[src/rtl/seq_det_rr_scheduler_if.sv]
// Bundle between the per-channel serial bit sources and the shared
// "1010" detect engine: request/data/clear inward, grant and match
// reporting outward.
interface seq_det_rr_scheduler_if #(
  parameter int NUM_CH = 4,
  parameter int CH_W   = $clog2(NUM_CH),
  parameter int CNT_W  = 16
);
  logic [NUM_CH-1:0] req;
  logic [NUM_CH-1:0] din;
  logic [NUM_CH-1:0] clr;
  logic [NUM_CH-1:0] gnt;
  logic              match_valid;
  logic [CH_W-1:0]   match_ch;
  logic [CNT_W-1:0]  match_count;

  // Channel side: presents bits, observes grants and matches.
  modport master (
    output req, din, clr,
    input  gnt, match_valid, match_ch, match_count
  );

  // Engine side.
  modport slave (
    input  req, din, clr,
    output gnt, match_valid, match_ch, match_count
  );
endinterface

[src/rtl/seq_det_rr_scheduler.sv]
// One overlapping "1010" detector time-shared by NUM_CH bit-serial
// channels. A round-robin arbiter picks one requester per cycle; each
// channel keeps its own 2-bit detector context so streams never mix.
module seq_det_rr_scheduler #(
  parameter int NUM_CH = 4,
  parameter int CH_W   = $clog2(NUM_CH),
  parameter int CNT_W  = 16
) (
  input logic                  clk,
  input logic                  resetn,
  seq_det_rr_scheduler_if.slave bus
);

  typedef enum logic [1:0] {
    S0   = 2'd0,
    S1   = 2'd1,
    S10  = 2'd2,
    S101 = 2'd3
  } state_t;

  function automatic state_t next_state(state_t s, logic b);
    case (s)
      S0:      next_state = b ? S1   : S0;
      S1:      next_state = b ? S1   : S10;
      S10:     next_state = b ? S101 : S0;
      default: next_state = b ? S1   : S10;
    endcase
  endfunction

  // Counter holds at all-ones instead of wrapping.
  function automatic logic [CNT_W-1:0] sat_inc(logic [CNT_W-1:0] v);
    sat_inc = (&v) ? v : v + 1'b1;
  endfunction

  // Channel index reached k steps after p, wrapping at NUM_CH.
  function automatic logic [CH_W-1:0] wrap_idx(logic [CH_W-1:0] p, int k);
    int s;
    s = int'(p) + k;
    if (s >= NUM_CH) s = s - NUM_CH;
    wrap_idx = CH_W'(s);
  endfunction

  state_t            ctx_p1 [NUM_CH];
  logic [CH_W-1:0]   ptr_p1;

  logic [NUM_CH-1:0] gnt_p0;
  logic [CH_W-1:0]   gnt_idx_p0;
  logic              gnt_vld_p0;
  logic              hit_p0;

  logic              vld_p1;
  logic [CH_W-1:0]   ch_p1;
  logic [CNT_W-1:0]  cnt_p1;

  // Stage p0: pick the first requester at or after ptr (combinational grant).
  always_comb begin
    gnt_p0     = '0;
    gnt_idx_p0 = '0;
    gnt_vld_p0 = 1'b0;
    for (int k = 0; k < NUM_CH; k++) begin
      if (!gnt_vld_p0 && bus.req[wrap_idx(ptr_p1, k)]) begin
        gnt_p0[wrap_idx(ptr_p1, k)] = 1'b1;
        gnt_idx_p0                  = wrap_idx(ptr_p1, k);
        gnt_vld_p0                  = 1'b1;
      end
    end
  end

  // A granted 0 completes the pattern from S101 unless a clear discards the bit.
  assign hit_p0 = gnt_vld_p0 && !bus.clr[gnt_idx_p0] &&
                  (ctx_p1[gnt_idx_p0] == S101) && !bus.din[gnt_idx_p0];

  // Stage p1: advance pointer and contexts, register the match report.
  always_ff @(posedge clk) begin
    if (!resetn) begin
      ptr_p1 <= '0;
      for (int i = 0; i < NUM_CH; i++) ctx_p1[i] <= S0;
      vld_p1 <= 1'b0;
      ch_p1  <= '0;
      cnt_p1 <= '0;
    end else begin
      if (gnt_vld_p0)
        ptr_p1 <= (gnt_idx_p0 == CH_W'(NUM_CH - 1)) ? '0 : gnt_idx_p0 + 1'b1;
      for (int i = 0; i < NUM_CH; i++) begin
        if (bus.clr[i])
          ctx_p1[i] <= S0;
        else if (gnt_p0[i])
          ctx_p1[i] <= next_state(ctx_p1[i], bus.din[i]);
      end
      vld_p1 <= hit_p0;
      if (hit_p0) begin
        ch_p1  <= gnt_idx_p0;
        cnt_p1 <= sat_inc(cnt_p1);
      end
    end
  end

  assign bus.gnt         = gnt_p0;
  assign bus.match_valid = vld_p1;
  assign bus.match_ch    = ch_p1;
  assign bus.match_count = cnt_p1;

endmodule

[src/flat_wrapper.sv]
// flat-port wrapper written by rule: the top's interface ports become plain ports
module seq_det_rr_scheduler_flat 
#(
  parameter int NUM_CH = 4,
  parameter int CH_W   = $clog2(NUM_CH),
  parameter int CNT_W  = 16
)
  (clk, resetn, bus_req, bus_din, bus_clr, bus_gnt, bus_match_valid, bus_match_ch, bus_match_count);
  seq_det_rr_scheduler_if #(.NUM_CH(NUM_CH), .CH_W(CH_W), .CNT_W(CNT_W)) bus_i ();
  input logic clk;
  input logic resetn;
  input wire logic [$bits(bus_i.req)-1:0] bus_req;
  input wire logic [$bits(bus_i.din)-1:0] bus_din;
  input wire logic [$bits(bus_i.clr)-1:0] bus_clr;
  output wire logic [$bits(bus_i.gnt)-1:0] bus_gnt;
  output wire logic [$bits(bus_i.match_valid)-1:0] bus_match_valid;
  output wire logic [$bits(bus_i.match_ch)-1:0] bus_match_ch;
  output wire logic [$bits(bus_i.match_count)-1:0] bus_match_count;
  assign bus_i.req = bus_req;
  assign bus_i.din = bus_din;
  assign bus_i.clr = bus_clr;
  assign bus_gnt = bus_i.gnt;
  assign bus_match_valid = bus_i.match_valid;
  assign bus_match_ch = bus_i.match_ch;
  assign bus_match_count = bus_i.match_count;
  seq_det_rr_scheduler #(.NUM_CH(NUM_CH), .CH_W(CH_W), .CNT_W(CNT_W)) u_core (.clk(clk), .resetn(resetn), .bus(bus_i));
endmodule
[config.mk]
export PLATFORM = ihp-sg13g2
export DESIGN_NAME = seq_det_rr_scheduler_flat
export DESIGN_NICKNAME = d
export VERILOG_FILES = /design/src/rtl/seq_det_rr_scheduler_if.sv /design/src/rtl/seq_det_rr_scheduler.sv /design/src/flat_wrapper.sv
export SDC_FILE = /design/constraint.sdc
export NUM_CORES = 1
export LEC_CHECK = 0
export BUFFER_PORTS_ARGS = -buffer_cell sg13g2_buf_2
export CAP_MARGIN = 15
export CORE_ASPECT_RATIO = 1.4
export CORE_MARGIN = 20
export CORE_UTILIZATION = 58
export CTS_CLUSTER_DIAMETER = 60
export DETAILED_ROUTE_END_ITERATION = 8
export GPL_ROUTABILITY_DRIVEN = 0
export HOLD_SLACK_MARGIN = 0.03
export PLACE_DENSITY = 0.82
export SYNTH_ARGS = -nofsm -noshare
export SYNTH_HDL_FRONTEND = slang
export SYNTH_SLANG_ARGS = --single-unit
[constraint.sdc]
create_clock -name clk -period 3.4 [get_ports clk]
set_input_delay 0.51 -clock clk [delete_from_list [all_inputs] [get_ports clk]]
set_output_delay 0.51 -clock clk [all_outputs]
set_load 0.05 [all_outputs]
### After elaboration in Yosys (flattened, before gate mapping)

Memories as Yosys holds them, arrays and structs flattened.
Index checks and enable logic that the tools add are counted.

* memory bits (writable): 8
* input bits: 14
* output and inout bits: 23
* flip-flop bits (word level): 21
* memories: 1

Memories
* u_core.ctx_p1: words 4, bits a word 2, rd ports 5, clocked after memory_dff 0, write ports 4, RTL line seq_det_rr_scheduler.sv:43 `state_t ctx_p1 [NUM_CH];`

* multiplexer cells: 106
* bitwise operators: 12
* reductions and logical operators: 21
* equality and inequality tests: 6
* add/sub/neg operators: 9
* $lt $le $gt $ge: 17

Operator list (count)
* $mux 2: 41
* $mux 1: 47
* $lt 2x3->1 const B: 9
* $add 16x1->16 const B: 1
* $mux 4: 4
* $pmux 2 s2: 4
* $reduce_and 16->1: 1
* $bmux 1 s2: 6
* $eq 2x2->1 const B: 6
* $or 4x4->4: 3
* $logic_and 1x1->1: 10
* $ge 3x3->1 const B: 3
* $demux 1 s2: 4
* $ge 2x1->1 const B: 4
* $logic_not 2->1: 4
* $or 1x1->1: 8
* $sub 2x1->2 const B: 4
* $add 2x2->3 const B: 2
* $logic_not 1->1: 5
* $add 2x1->3 const B: 1
* $ge 2x3->1 const B: 1
* $add 2x1->2 const B: 1
* $reduce_and 2->1: 1
* $not 1->1: 1

### Logic depth before layout (Yosys ltp)

Gate-level depths: netlist (run 1).

* depth after elaboration: 25
* depth in mapped cells: 8

### Least setup slack after synthesis (run 1)

No wires, ideal clock.

* kind: input to output
* from: in bus_req[3]
* to: out bus_gnt[1]
* cell stages on the path: 2
* arrival time: 1.317 ns
* required time: 2.890 ns
* path slack: 1.573 ns
* cells stage by stage: or2_1 a221oi_1

* longest elaborated chain between the ends: 12
* elaborated cells between the ends (all ways): 24
* classes of those cells: mux: 15; bitwise: 3; reduce/logical: 6

RTL lines
* start, declared: RTL line flat_wrapper.sv:12 `input wire logic [$bits(bus_i.req)-1:0] bus_req;`
* $bmux 1 s2: RTL line seq_det_rr_scheduler.sv:61 `if (!gnt_vld_p0 && bus.req[wrap_idx(ptr_p1, k)]) begin`
* $mux 1 (implied by the code): RTL line seq_det_rr_scheduler.sv:61
* $mux 1: RTL line seq_det_rr_scheduler.sv:61
* $logic_not 1->1: RTL line seq_det_rr_scheduler.sv:61
* $logic_and 1x1->1: RTL line seq_det_rr_scheduler.sv:61
* $mux 1: RTL line seq_det_rr_scheduler.sv:61
* $logic_not 1->1: RTL line seq_det_rr_scheduler.sv:61
* $logic_and 1x1->1: RTL line seq_det_rr_scheduler.sv:61
* $mux 1: RTL line seq_det_rr_scheduler.sv:61
* $logic_not 1->1: RTL line seq_det_rr_scheduler.sv:61
* $logic_and 1x1->1: RTL line seq_det_rr_scheduler.sv:61
* $mux 4 *: RTL line seq_det_rr_scheduler.sv:61
* end, declared: RTL line flat_wrapper.sv:15 `output wire logic [$bits(bus_i.gnt)-1:0] bus_gnt;`

Every way passes the cells marked *; elsewhere a longest branch is shown, timed or not. The select of a mux whose other input is x is not followed.

### Worst setup path in the final report (run 1)

* from: in bus_req[2]
* to: reg u_core.cnt_p1[3] (netlist: u_core.bus.match_count[3])

* longest elaborated chain between the ends: 19
* elaborated cells between the ends (all ways): 34
* classes of those cells: eq/ne: 1; mux: 20; reduce/logical: 12; memory: 1

RTL lines
* $bmux 1 s2: RTL line seq_det_rr_scheduler.sv:61
* $mux 1 (implied by the code): RTL line seq_det_rr_scheduler.sv:61
* $mux 1: RTL line seq_det_rr_scheduler.sv:61
* $logic_not 1->1: RTL line seq_det_rr_scheduler.sv:61
* $logic_and 1x1->1: RTL line seq_det_rr_scheduler.sv:61
* $mux 1: RTL line seq_det_rr_scheduler.sv:61
* $logic_not 1->1: RTL line seq_det_rr_scheduler.sv:61
* $logic_and 1x1->1: RTL line seq_det_rr_scheduler.sv:61
* [2 not listed]
* $logic_and 1x1->1: RTL line seq_det_rr_scheduler.sv:61
* $mux 2: RTL line seq_det_rr_scheduler.sv:61
* $bmux 1 s2: RTL line seq_det_rr_scheduler.sv:70 `assign hit_p0 = gnt_vld_p0 && !bus.clr[gnt_idx_p0] &&`
* $mux 1 (implied by the code): RTL line seq_det_rr_scheduler.sv:70
* $logic_not 1->1: RTL line seq_det_rr_scheduler.sv:70
* $logic_and 1x1->1 (2 in series): RTL line seq_det_rr_scheduler.sv:70
* $logic_and 1x1->1 *: RTL line seq_det_rr_scheduler.sv:71 `(ctx_p1[gnt_idx_p0] == S101) && !bus.din[gnt_idx_p0];`
* $reduce_and 2->1 (no source line) *
* end signal, assigned: RTL line seq_det_rr_scheduler.sv:93 `cnt_p1 <= sat_inc(cnt_p1);`
* end, declared: RTL line seq_det_rr_scheduler.sv:53 `logic [CNT_W-1:0] cnt_p1;`

Marks and branches as above.
A chain may end at the register's enable or synchronous reset.

==> qor.yml, run 1 <==
synthesis:
  ys_seq_area_frac: 0.446
  yosysMostFrequentCell: "dfrbpq_1"
  synthTopCellsByArea: "dfrbpq_1 (45%), a21oi_1 (6.6%), o21ai_1 (6.3%), mux2_1 (5.1%), nor2b_1 (3.7%)"
  syn_area_sq_mm: 0.00318
  netlist_top_cells_count: "dfrbpq_1 (29), a21oi_1 (23), o21ai_1 (22)"
  synth_top_area_frac: 0.446
  synth.avg_cell_area_sq_um: 15.4
  yosysTopAreaCell: "dfrbpq_1"
  syn_inst: 206
  ys.flop_type: "dfrbpq_1"
  ys_warn_count: 1
  synth_cell_types: 31
  ys_ff_latch: 29
setup_path:
  slowest_delay_ns: 0.31
  r2r_setup_slack_ns: 1.48
  critPathArrivalTime_ns: 2.06
  path_max_fanout: 7
  cp-endpoint: "u_core.bus.match_count[3]"
  reg2reg_depth: 10
  cp-end-kind: "flip-flop"
  regToRegStartpoint: "u_core.ptr_p1[1]"
  crit_start: "bus_req[2]"
  path_common_cell: "buf_1"
  start_kind: "primary input"
  crit_type: "primary input to flip-flop"
  rr_endpoint: "u_core.bus.match_count[3]"
  crit_required_ns: 3.50
  cp_slowest_cell: "mux4_1"
  path_cells: "buf_2 -> nor2b_1 -> a221oi_1 -> nor2_2 -> mux4_1 -> buf_1 -> buf_1 -> buf_1 -> nor3_1 -> mux2_1"
global_route:
  grt_pass1_vias: 1542
  antenna_found_initial: 0
  track_usage: 0.0634
  gr-total-overflow: 0
  grt_pass1_wl_um: 9120
  grt_max_degree: 9
power_and_ir_drop:
  powerDensity_mw_per_mm2: 186
  p_sw_frac: 0.171
  p_leak_nw: 98.2
  p_seq_frac: 0.658
  power_frac_clock: 0.253
  finalPower_w: 0.000711
  power.switching_w: 0.000122
  irDropWorstVdd_mv: 1.51
  comb_power_share: 0.088
  p_int_w: 0.000590
cts:
  cts.sinks: 29
  post-cts-setup-buffer-count: 0
  cts_resized: 0
  cts_tree: "built"
  htree_levels: 3
  holdBufCountCts: 0
  numCtsBuffers: 9
  worstSkewPairLatency_ns: 0.22
  clk_pin_slew_ns: 0.04
  cts_buffer_depth: 2
  clockRootBuffer: "buf_4"
drt:
  avgViaCountPerCell: 5.76
  dr_total_vias: 1624
  drc: 0
  firstDrtPassIters: 4
  wl_per_cell_um: 20.3
  drt.antenna.violating_nets: 0
  drtIter0Drc: 44
  drt-total-wl_um: 5710
placement:
  port_buffers: 36
  post-dp-hpwl_um: 4590
  place_inst: 270
  place_ws_ns: 1.24
sta:
  drv_fanout: 0
  setup_viol_count_final: 0
  max-slew-margin-rel: 0.851
  skew_ns: 0.00473
  rsz0062_at_grt: "no"
  postLayoutSetupSlackWorst_ns: 1.44
  tightestPinTransition_ns: 0.374
  max_freq_mhz: 510
  period_share: 0.576
  fin_crit_ns: 1.96
  fin_setup_tns_ns: 0
  maxSlewViolCount: 0
  finalHoldViolations: 0
hold_path:
  hold_class: "flip-flop to flip-flop"
final_layout:
  final_cells: 282
  diodes: 0
  areaGrowthSynthToFinish_pct: 20.4
  drive_above_1_share: 0.170
  fillers: 269
  final_nets: 295
die:
  core_area_sq_mm: 0.00519
  num_rows: 22
  pin_count: 37
  die_y_um: 128
  num_tap_cells: 0
  die_area_sq_mm: 0.0131
  floorplan.initialDensity: 0.613
  die_width_um: 103
job:
  drv_cap: 0
run_status:
  run_status: "completed"
[cells in the final DEF (no fill, tap or decap), drive strengths merged, types with 8 or more instances in the layout]
master,netlist,final
buf,9,54
dfrbpq,29,29
tiehi,1,29
a21oi,23,23
o21ai,22,22
inv,13,16
nand2,15,15
nor2b,13,13
nand3,11,11
nor2,10,10
or3,9,9
mux2,9,9
nand2b,8,8
[how the worst min path moves through the flow]
| stage | from | end | slack (ns) | cells past startpoint |
|---|---|---|---|---|
| 2_1_floorplan | u_core.ctx_p1[3][1] | u_core.ctx_p1[3][1] | 0.28 | 2 |
| 3_3_place_gp | u_core.ctx_p1[0][1] | u_core.ctx_p1[0][1] | 0.29 | 2 |
| 3_5_place_dp | u_core.ctx_p1[2][1] | u_core.ctx_p1[2][1] | 0.29 | 2 |
| 4_1_cts | u_core.ctx_p1[2][1] | u_core.ctx_p1[2][1] | 0.30 | 2 |
| 5_1_grt | u_core.ctx_p1[2][1] | u_core.ctx_p1[2][1] | 0.32 | 2 |
| 6_report | u_core.ctx_p1[2][1] | u_core.ctx_p1[2][1] | 0.30 | 2 |
[worst max-delay path, delay by kind of cell]
family	cells	cell delay, ns
buffers and inverters	4	0.54
and+or+nand+nor	3	0.41
muxes	2	0.50
AOI/OAI and AO/OA	1	0.10
[registers in the layout (all words and copies together) (netlist names)]
name                    cells
u_core.bus.match_ch         2
u_core.bus.match_valid      1
u_core.ctx_p1               8
u_core.bus.match_count     16
u_core.ptr_p1               2
[routing by layer]
metal   track usage  share of wire  up-vias  routed length (um)
Metal1            -              -      867                   -
Metal2        0.186           0.58      705                3300
Metal3       0.0836           0.39       52                2240
Metal4            0          0.029        0                 165
Metal5            0              0        -                   0
[power by group through the flow]
stage          registers (W)  clock network, W  logic [W]
2_1_floorplan       0.000472                 0  0.0000472
3_3_place_gp        0.000473                 0  0.0000610
3_5_place_dp        0.000473                 0  0.0000620
4_1_cts             0.000468          0.000184  0.0000621
5_1_grt             0.000468          0.000196  0.0000685
6_report            0.000468          0.000180  0.0000628
[stage by stage]
step	hold slack, ns	cell area, sq um	utilization
global route	0.317	3830	0.738
finish	0.302	3830	0.738
detailed placement	0.294	3690	0.710
global placement	0.292	3690	0.710
floorplan	0.276	3390	-
CTS	0.304	3830	0.738
[area by class of cell]
cell class	instances	area, sq um	area share
Clock buffer	9	131	0.0341
Tie cell	29	210	0.0549
Clock inverter	3	16.3	0.00426
Inverter	13	70.8	0.0185
Multi-Input combinational cell	154	1590	0.415
Sequential cell	29	1420	0.371
Timing Repair Buffer	45	392	0.102
[logic make-up (layout without fill, tap and decap cells)]
group	Yosys count	after routing	share of synthesized area
buf+inv	22	70	0.0513
other cells	1	29	0.00228
mux	10	10	0.0633
compound gates	51	51	0.153
flops	29	29	0.446
simple gates	93	93	0.283
(Power assumes the default switching activity.)
==> run 2: changes to the inputs <==
Settings changed: CORE_UTILIZATION 58 to 50, PLACE_DENSITY 0.82 to 0.75.
Clock period 3.4 ns to 1.7 ns, I/O delays scaled along.
==> run 2 against run 1 <==
Net effect:
- utilization fell by 11 points
- clock skew hardly changed
- sequential power rose by 100%
- setup slack got worse by 1.2 ns
- non-clock buffer count increased by 3
- cell count up 1.1%
- critical path type is now flip-flop to output port
- count of clock-buffer cells in the layout is the same
- worst hold slack worse by 0.085 ns
- global-route usage down 0.59 points
==> qor.yml, run 2 (synthesis results as in run 1) <==
setup_path:
  reg2reg_depth: 7  # was 10
  slowest_delay_ns: 0.23  # was 0.31 ns
  cp.buffers_inverters: 3  # was 4
  r2r_setup_slack_ns: 0.26  # was 1.48 ns
  rr_endpoint: "u_core.bus.match_count[12]"  # was u_core.bus.match_count[3]
  path_cells: "nand2_1 -> o21ai_1 -> a221oi_1 -> buf_1 -> nand2_1 -> inv_1 -> buf_2"  # was buf_2 -> nor2b_1 -> a221oi_1 -> nor2_2 -> mux4_1 -> buf_1 -> buf_1 -> buf_1 -> nor3_1 -> mux2_1
  crit_required_ns: 1.44  # was 3.50 ns
  path_common_cell: "nand2_1"  # was buf_1
  cp-end-kind: "output port"  # was flip-flop
  regToRegStartpoint: "u_core.ptr_p1[1]"  # unchanged
  start_kind: "flip-flop"  # was primary input
  critPathArrivalTime_ns: 1.24  # was 2.06 ns
  critPathTopFamily: "buffers and inverters"  # unchanged
  crit_type: "flip-flop to output port"  # was primary input to flip-flop
  cp_slowest_cell: "dfrbpq_1"  # was mux4_1
  path_max_fanout: 7  # unchanged
sta:
  whs_ns: 0.218  # was 0.302 ns
  skew_ns: 0.00502  # was 0.00473 ns
  fin_setup_tns_ns: 0  # unchanged
  finalHoldViolations: 0  # unchanged
  fin_crit_ns: 1.49
  setup_viol_count_final: 0  # unchanged
  max_freq_mhz: 669
  drv_fanout: 0  # unchanged
  tightestPinTransition_ns: 0.295  # was 0.374 ns
  rsz0062_at_grt: "no"  # unchanged
  period_share: 0.879
  maxSlewViolCount: 0  # unchanged
  max-slew-margin-rel: 0.882  # was 0.851
global_route:
  grt_pass1_wl_um: 8820  # was 9120 um
  antenna_found_initial: 0  # unchanged
  grt_pass1_vias: 1530  # was 1542
  gr-total-overflow: 0  # unchanged
  grt_max_degree: 9  # unchanged
  track_usage: 0.0575  # was 0.0634
drt:
  avgViaCountPerCell: 5.50  # was 5.76
  drtIter0Drc: 97  # was 44
  drt.antenna.violating_nets: 0  # unchanged
  drt-total-wl_um: 5590  # was 5710 um
  firstDrtPassIters: 4  # unchanged
  wl_metal2_um: 3150  # was 3300 um
  wl_per_cell_um: 19.6  # was 20.3 um
  wl_metal3_um: 2290  # was 2240 um
  drc: 0  # unchanged
  dr_total_vias: 1567  # was 1624
  dr_wl_metal4_um: 153  # was 165 um
die:
  num_rows: 24  # was 22
  floorplan.initialDensity: 0.522  # was 0.613
  pin_count: 37  # unchanged
  die_width_um: 107  # was 103 um
  die_area_sq_mm: 0.0144  # was 0.0131 sq mm
  core_area_sq_mm: 0.00610  # was 0.00519 sq mm
  num_tap_cells: 0  # unchanged
  die_y_um: 134  # was 128 um
cts:
  cts_tree: "built"  # unchanged
  cts.sinks: 29  # unchanged
  clk_pin_slew_ns: 0.04  # about the same
  cts_buffer_depth: 2  # unchanged
  clockRootBuffer: "buf_4"  # unchanged
  htree_levels: 3  # unchanged
  holdBufCountCts: 0  # unchanged
  cts_resized: 0  # unchanged
  numCtsBuffers: 9  # unchanged
  post-cts-setup-buffer-count: 0  # unchanged
  worstSkewPairLatency_ns: 0.22  # about the same
power_and_ir_drop:
  powerDensity_mw_per_mm2: 368  # was 186 mW/mm^2
  p_leak_nw: 152  # was 98.2 nW
  irDropWorstVdd_mv: 4.61  # was 1.51 mV
placement:
  post-dp-hpwl_um: 4440  # was 4590 um
  placed_area_sq_mm: 0.00371  # was 0.00369 sq mm
  port_buffers: 36  # unchanged
hold_path:
  min_to: "u_core.ctx_p1[3][0]"  # was u_core.ctx_p1[2][1]
  hp-start: "bus_din[3]"  # was u_core.ctx_p1[2][1]
  hold_class: "primary input to flip-flop"  # was flip-flop to flip-flop
  hold_path_depth: 3  # was 2
final_layout:
  mostFrequentLayoutCell: "buf_2"  # unchanged
  diodes: 0  # unchanged
  final_area_sq_mm: 0.00386  # was 0.00383 sq mm
  final_nets: 298  # was 295
  fillers: 348  # was 269
  largest_reg_flops: 16  # unchanged
  final_cell_mix: "buf_2 (36), dfrbpq_1 (29), tiehi (29), a21oi_1 (23), o21ai_1 (22)"  # unchanged
  drive_above_1_share: 0.172  # was 0.170
  areaGrowthSynthToFinish_pct: 21.3  # was 20.4%
run_status:
  run_status: "completed"  # unchanged
job:
  drv_cap: 0  # unchanged
==> run 2: cell types whose count changed in the layout (fill, tap and decap cells not counted), sizes merged <==
cell and delta:
buf +3
==> run 2: worst reg2reg max path, delay by kind of cell, from the launching register on <==
kind / cells / stage delay [ns]
AOI/OAI and AO/OA: 1 / 0.05
buffers and inverters: 2 / 0.28
DFF: 1 / 0.25
muxes: 2 / 0.46
and+or+nand+nor: 2 / 0.28
==> run 2: layout make-up <==
| class | count | area (sq um) | share of cell area |
|---|---|---|---|
| Tie cell | 29 | 210 | 0.0545 |
| Clock buffer | 9 | 131 | 0.0338 |
| Multi-Input combinational cell | 154 | 1590 | 0.412 |
| Inverter | 13 | 70.8 | 0.0183 |
| Timing Repair Buffer | 48 | 421 | 0.109 |
| Clock inverter | 3 | 16.3 | 0.00423 |
| Sequential cell | 29 | 1420 | 0.368 |
==> run 2: power breakdown <==
group	switching, W	internal [W]	total, W
clock network	0.000159	0.000198	0.000357
registers	0.00000590	0.000932	0.000938
logic	0.0000741	0.0000511	0.000125
==> run 2: worst max path at each step <==
| stage | startpoint | to | depth (start not counted) | slack [ns] |
|---|---|---|---|---|
| 3_3_place_gp | bus_req[2] | u_core.bus.match_count[12] | 8 | 0.14 |
| 2_1_floorplan | bus_req[3] | u_core.ctx_p1[1][0] | 4 | 0.15 |
| 3_5_place_dp | bus_req[2] | u_core.bus.match_count[12] | 8 | 0.1 |
| 5_1_grt | u_core.ptr_p1[1] | bus_gnt[3] | 7 | 0.08 |
| 4_1_cts | u_core.ptr_p1[1] | bus_gnt[3] | 7 | 0.18 |
| 6_report | u_core.ptr_p1[1] | bus_gnt[3] | 7 | 0.21 |
==> run 2: routing by layer <==
metal | track usage | share of wire | up-vias
Metal1 | - | - | 875
Metal2 | 0.151 | 0.56 | 656
Metal3 | 0.0857 | 0.41 | 36
Metal4 | 0 | 0.027 | 0
Metal5 | 0 | 0 | -
==> run 2: stage by stage <==
stage | std cells | total power (W) | util | worst slack, ns
2_1_floorplan | 234 | 0.00104 | - | 0.153
3_3_place_gp | 273 | 0.00107 | 0.609 | 0.143
3_5_place_dp | 273 | 0.00107 | 0.609 | 0.0976
4_1_cts | 285 | 0.00143 | 0.633 | 0.184
5_1_grt | 285 | 0.00147 | 0.633 | 0.0800
6_report | 285 | 0.00142 | 0.633 | 0.205
==> run 3: changes to the inputs <==
Settings changed: ABC_AREA from default to 1, CORE_UTILIZATION 50 to 51.
==> run 3 against run 2 <==
Net effect:
- total power rose to 2.8 times the previous value
- sequential power rose by 25%
- die area grew 5.8%
- sequential share of layout area decreased by 8.5 points
- register-to-register slack lost 0.26 ns
- utilization rose by 13 points
- synthesized area increased by 11%
- highest routed layer unchanged
- final area up 31%
- setup slack got worse by 0.20 ns
- critical path type is now flip-flop to flip-flop
- via count increased by 38%
- cell count up 46%
==> qor.yml, run 3 <==
sta:
  whs_ns: 0.244  # was 0.218 ns
  finalHoldViolations: 0  # unchanged
  drv_fanout: 0  # unchanged
  skew_ns: 0.00322  # was 0.00502 ns
  tightestPinTransition_ns: 0.200  # was 0.295 ns
  maxSlewViolCount: 0  # unchanged
  max-slew-margin-rel: 0.920  # was 0.882
  fin_crit_ns: 1.70  # was 1.49 ns
  max_freq_mhz: 588  # was 669 MHz
  postLayoutSetupSlackWorst_ns: 0.0000441  # was 0.205 ns
  rsz0062_at_grt: "yes"  # was no
  period_share: 1.00  # was 0.879
  setup_viol_count_final: 0  # unchanged
run_status:
  run_status: "completed"  # unchanged
global_route:
  grt_pass1_vias: 2050  # was 1530
  track_usage: 0.0690  # was 0.0575
  gr-total-overflow: 0  # unchanged
  antenna_found_initial: 0  # unchanged
  grt_max_degree: 9  # unchanged
  grt_pass1_wl_um: 11900  # was 8820 um
hold_path:
  hold_path_depth: 3  # unchanged
  hold_class: "primary input to flip-flop"  # unchanged
synthesis:
  ys_ff_latch: 29  # unchanged
  ys_warn_count: 1  # unchanged
  syn_inst: 276  # was 206
  syn_area_sq_mm: 0.00353  # was 0.00318 sq mm
  synth_cell_types: 24  # was 31
  yosysTopAreaCell: "dfrbpq_1"  # unchanged
  synth_top_area_frac: 0.403  # was 0.446
  ys.flop_type: "dfrbpq_1"  # unchanged
  synth.avg_cell_area_sq_um: 12.8  # was 15.4 sq um
  netlist_top_cells_count: "nand2_1 (55), nor2_1 (42), nand3_1 (32)"  # was dfrbpq_1 (29), a21oi_1 (23), o21ai_1 (22)
  yosysMostFrequentCell: "nand2_1"  # was dfrbpq_1
  synthTopCellsByArea: "dfrbpq_1 (40%), nand2_1 (11%), nor2_1 (8.6%), nand3_1 (8.2%), a21oi_1 (4.6%)"  # was dfrbpq_1 (45%), a21oi_1 (6.6%), o21ai_1 (6.3%), mux2_1 (5.1%), nor2b_1 (3.7%)
  ys_seq_area_frac: 0.403  # was 0.446
cts:
  clk_pin_slew_ns: 0.04  # about the same
  clockRootBuffer: "buf_4"  # unchanged
  htree_levels: 3  # unchanged
  cts_tree: "built"  # unchanged
  cts.sinks: 29  # unchanged
  holdBufCountCts: 0  # unchanged
  cts_buffer_depth: 2  # unchanged
  numCtsBuffers: 9  # unchanged
  worstSkewPairLatency_ns: 0.22  # about the same
die:
  num_rows: 25  # was 24
  die_y_um: 138  # was 134 um
  die_area_sq_mm: 0.0153  # was 0.0144 sq mm
  die_width_um: 110  # was 107 um
  floorplan.initialDensity: 0.533  # was 0.522
  core_area_sq_mm: 0.00662  # was 0.00610 sq mm
  pin_count: 37  # unchanged
  num_tap_cells: 0  # unchanged
setup_path:
  reg2reg_depth: 11  # was 7
  critPathArrivalTime_ns: 1.79  # was 1.24 ns
  crit_start: "u_core.bus.match_count[0]"  # was u_core.ptr_p1[1]
  crit_type: "flip-flop to flip-flop"  # was flip-flop to output port
  path_max_fanout: 4  # was 7
  cp-end-kind: "flip-flop"  # was output port
  rr_endpoint: "u_core.bus.match_count[10]"  # was u_core.bus.match_count[12]
  start_kind: "flip-flop"  # unchanged
  crit_required_ns: 1.79  # was 1.44 ns
  regToRegStartpoint: "u_core.bus.match_count[0]"  # was u_core.ptr_p1[1]
  r2r_setup_slack_ns: 0.00004  # was 0.26 ns
  cp-endpoint: "u_core.bus.match_count[10]"  # was bus_gnt[3]
job:
  drv_cap: 0  # unchanged
placement:
  port_buffers: 36  # unchanged
  place_ws_ns: -0.0644  # was 0.0976 ns
  place_inst: 377  # was 273
  post-dp-hpwl_um: 5890  # was 4440 um
final_layout:
  largest_reg_flops: 16  # unchanged
  areaGrowthSynthToFinish_pct: 43.1  # was 21.3%
  final_cell_mix: "buf_1 (52), buf_2 (44), nand2_1 (33), nand3_1 (32), tiehi (29)"  # was buf_2 (36), dfrbpq_1 (29), tiehi (29), a21oi_1 (23), o21ai_1 (22)
  mostFrequentLayoutCell: "buf_1"  # was buf_2
  final_nets: 424  # was 298
  final_cells: 415  # was 285
  diodes: 0  # unchanged
  drive_above_1_share: 0.328  # was 0.172
drt:
  drc: 0  # unchanged
  firstDrtPassIters: 4  # unchanged
  drtIter0Drc: 186  # was 97
  avgViaCountPerCell: 5.20  # was 5.50
  drt-total-wl_um: 7870  # was 5590 um
  wl_per_cell_um: 19.0  # was 19.6 um
  drt.antenna.violating_nets: 0  # unchanged
  dr_total_vias: 2156  # was 1567
power_and_ir_drop:
  powerDensity_mw_per_mm2: 786  # was 368 mW/mm^2
  p_leak_nw: 131  # was 152 nW
  irDropWorstVdd_mv: 9.19  # was 4.61 mV
## run 3: cell types whose count changed after synthesis, sizes merged, moves of 9 or more
cell   delta
inv      +18
mux2      -9
nand2    +41
nand3    +21
nor2     +33
nor2b    -13
or3       -9
## run 3: layout make-up
cell class | instances | area [sq um]
Tie cell | 29 | 210
Clock buffer | 13 | 160
Inverter | 31 | 191
Sequential cell | 29 | 1430
Clock inverter | 3 | 16.3
Timing Repair Buffer | 104 | 1010
Fill cell | 309 | 1570
Multi-Input combinational cell | 206 | 2040
## run 3: worst min path at each step
stage | start | to | slack [ns]
2_1_floorplan | u_core.ctx_p1[2][0] | u_core.ctx_p1[2][0] | 0.27
3_3_place_gp | u_core.ctx_p1[2][0] | u_core.ctx_p1[2][0] | 0.29
3_5_place_dp | u_core.ctx_p1[3][1] | u_core.ctx_p1[3][1] | 0.30
4_1_cts | bus_din[1] | u_core.ctx_p1[1][0] | 0.24
5_1_grt | bus_din[1] | u_core.ctx_p1[1][0] | 0.24
6_report | bus_din[1] | u_core.ctx_p1[1][0] | 0.24
## run 3: repair_timing
| item | in CTS | in global routing |
|---|---|---|
| pin swaps | 4 | 31 |
| endpoints found under the setup margin | 22 | 27 |
| gates resized for setup | 11 | 76 |
| hold endpoints to repair | 0 | 0 |
| setup buffers | 2 | 23 |
## run 3: logic make-up after synthesis
group | share of synthesized area
compound gates | 0.0972
flops | 0.403
xor+xnor | 0.0452
simple gates | 0.371
other cells | 0.00206
buf+inv | 0.0817
## run 3: critical path: stages, from the launching register on
cell	delay, ns
dfrbpq_2	0.19
nand3_1	0.14
nor3_2	0.14
nand4_1	0.18
nor3_2	0.13
nand4_1	0.15
nor2_2	0.10
nand3_1	0.19
nand2_2	0.13
buf_8	0.10
nand2_2	0.05
a21oi_2	0.07
## run 3: per-stage QoR
step,utilization,instance area [sq um],total power (W),TNS (ns)
floorplan,-,3760,0.00230,-1.36
detailed placement,0.654,4330,0.00283,-0.671
global placement,0.654,4330,0.00280,0
global route,0.762,5050,0.00421,-2.11
CTS,0.688,4560,0.00333,0
finish,0.762,5050,0.00397,0
## run 3: report_power, final
part	switching, W	internal, W
logic	0.00132	0.00108
clock network	0.000173	0.000225
registers	0.0000673	0.00110
total	0.00156	0.00241
## run 3: layer usage
| metal | up-vias | part of all wire | track usage | routed length [um] |
|---|---|---|---|---|
| Metal3 | 53 | 0.34 | 0.0882 | 2690 |
| Metal2 | 935 | 0.61 | 0.203 | 4820 |
| Metal5 | - | 0 | 0 | 0 |
| Metal1 | 1168 | - | - | - |
| Metal4 | 0 | 0.045 | 0 | 357 |
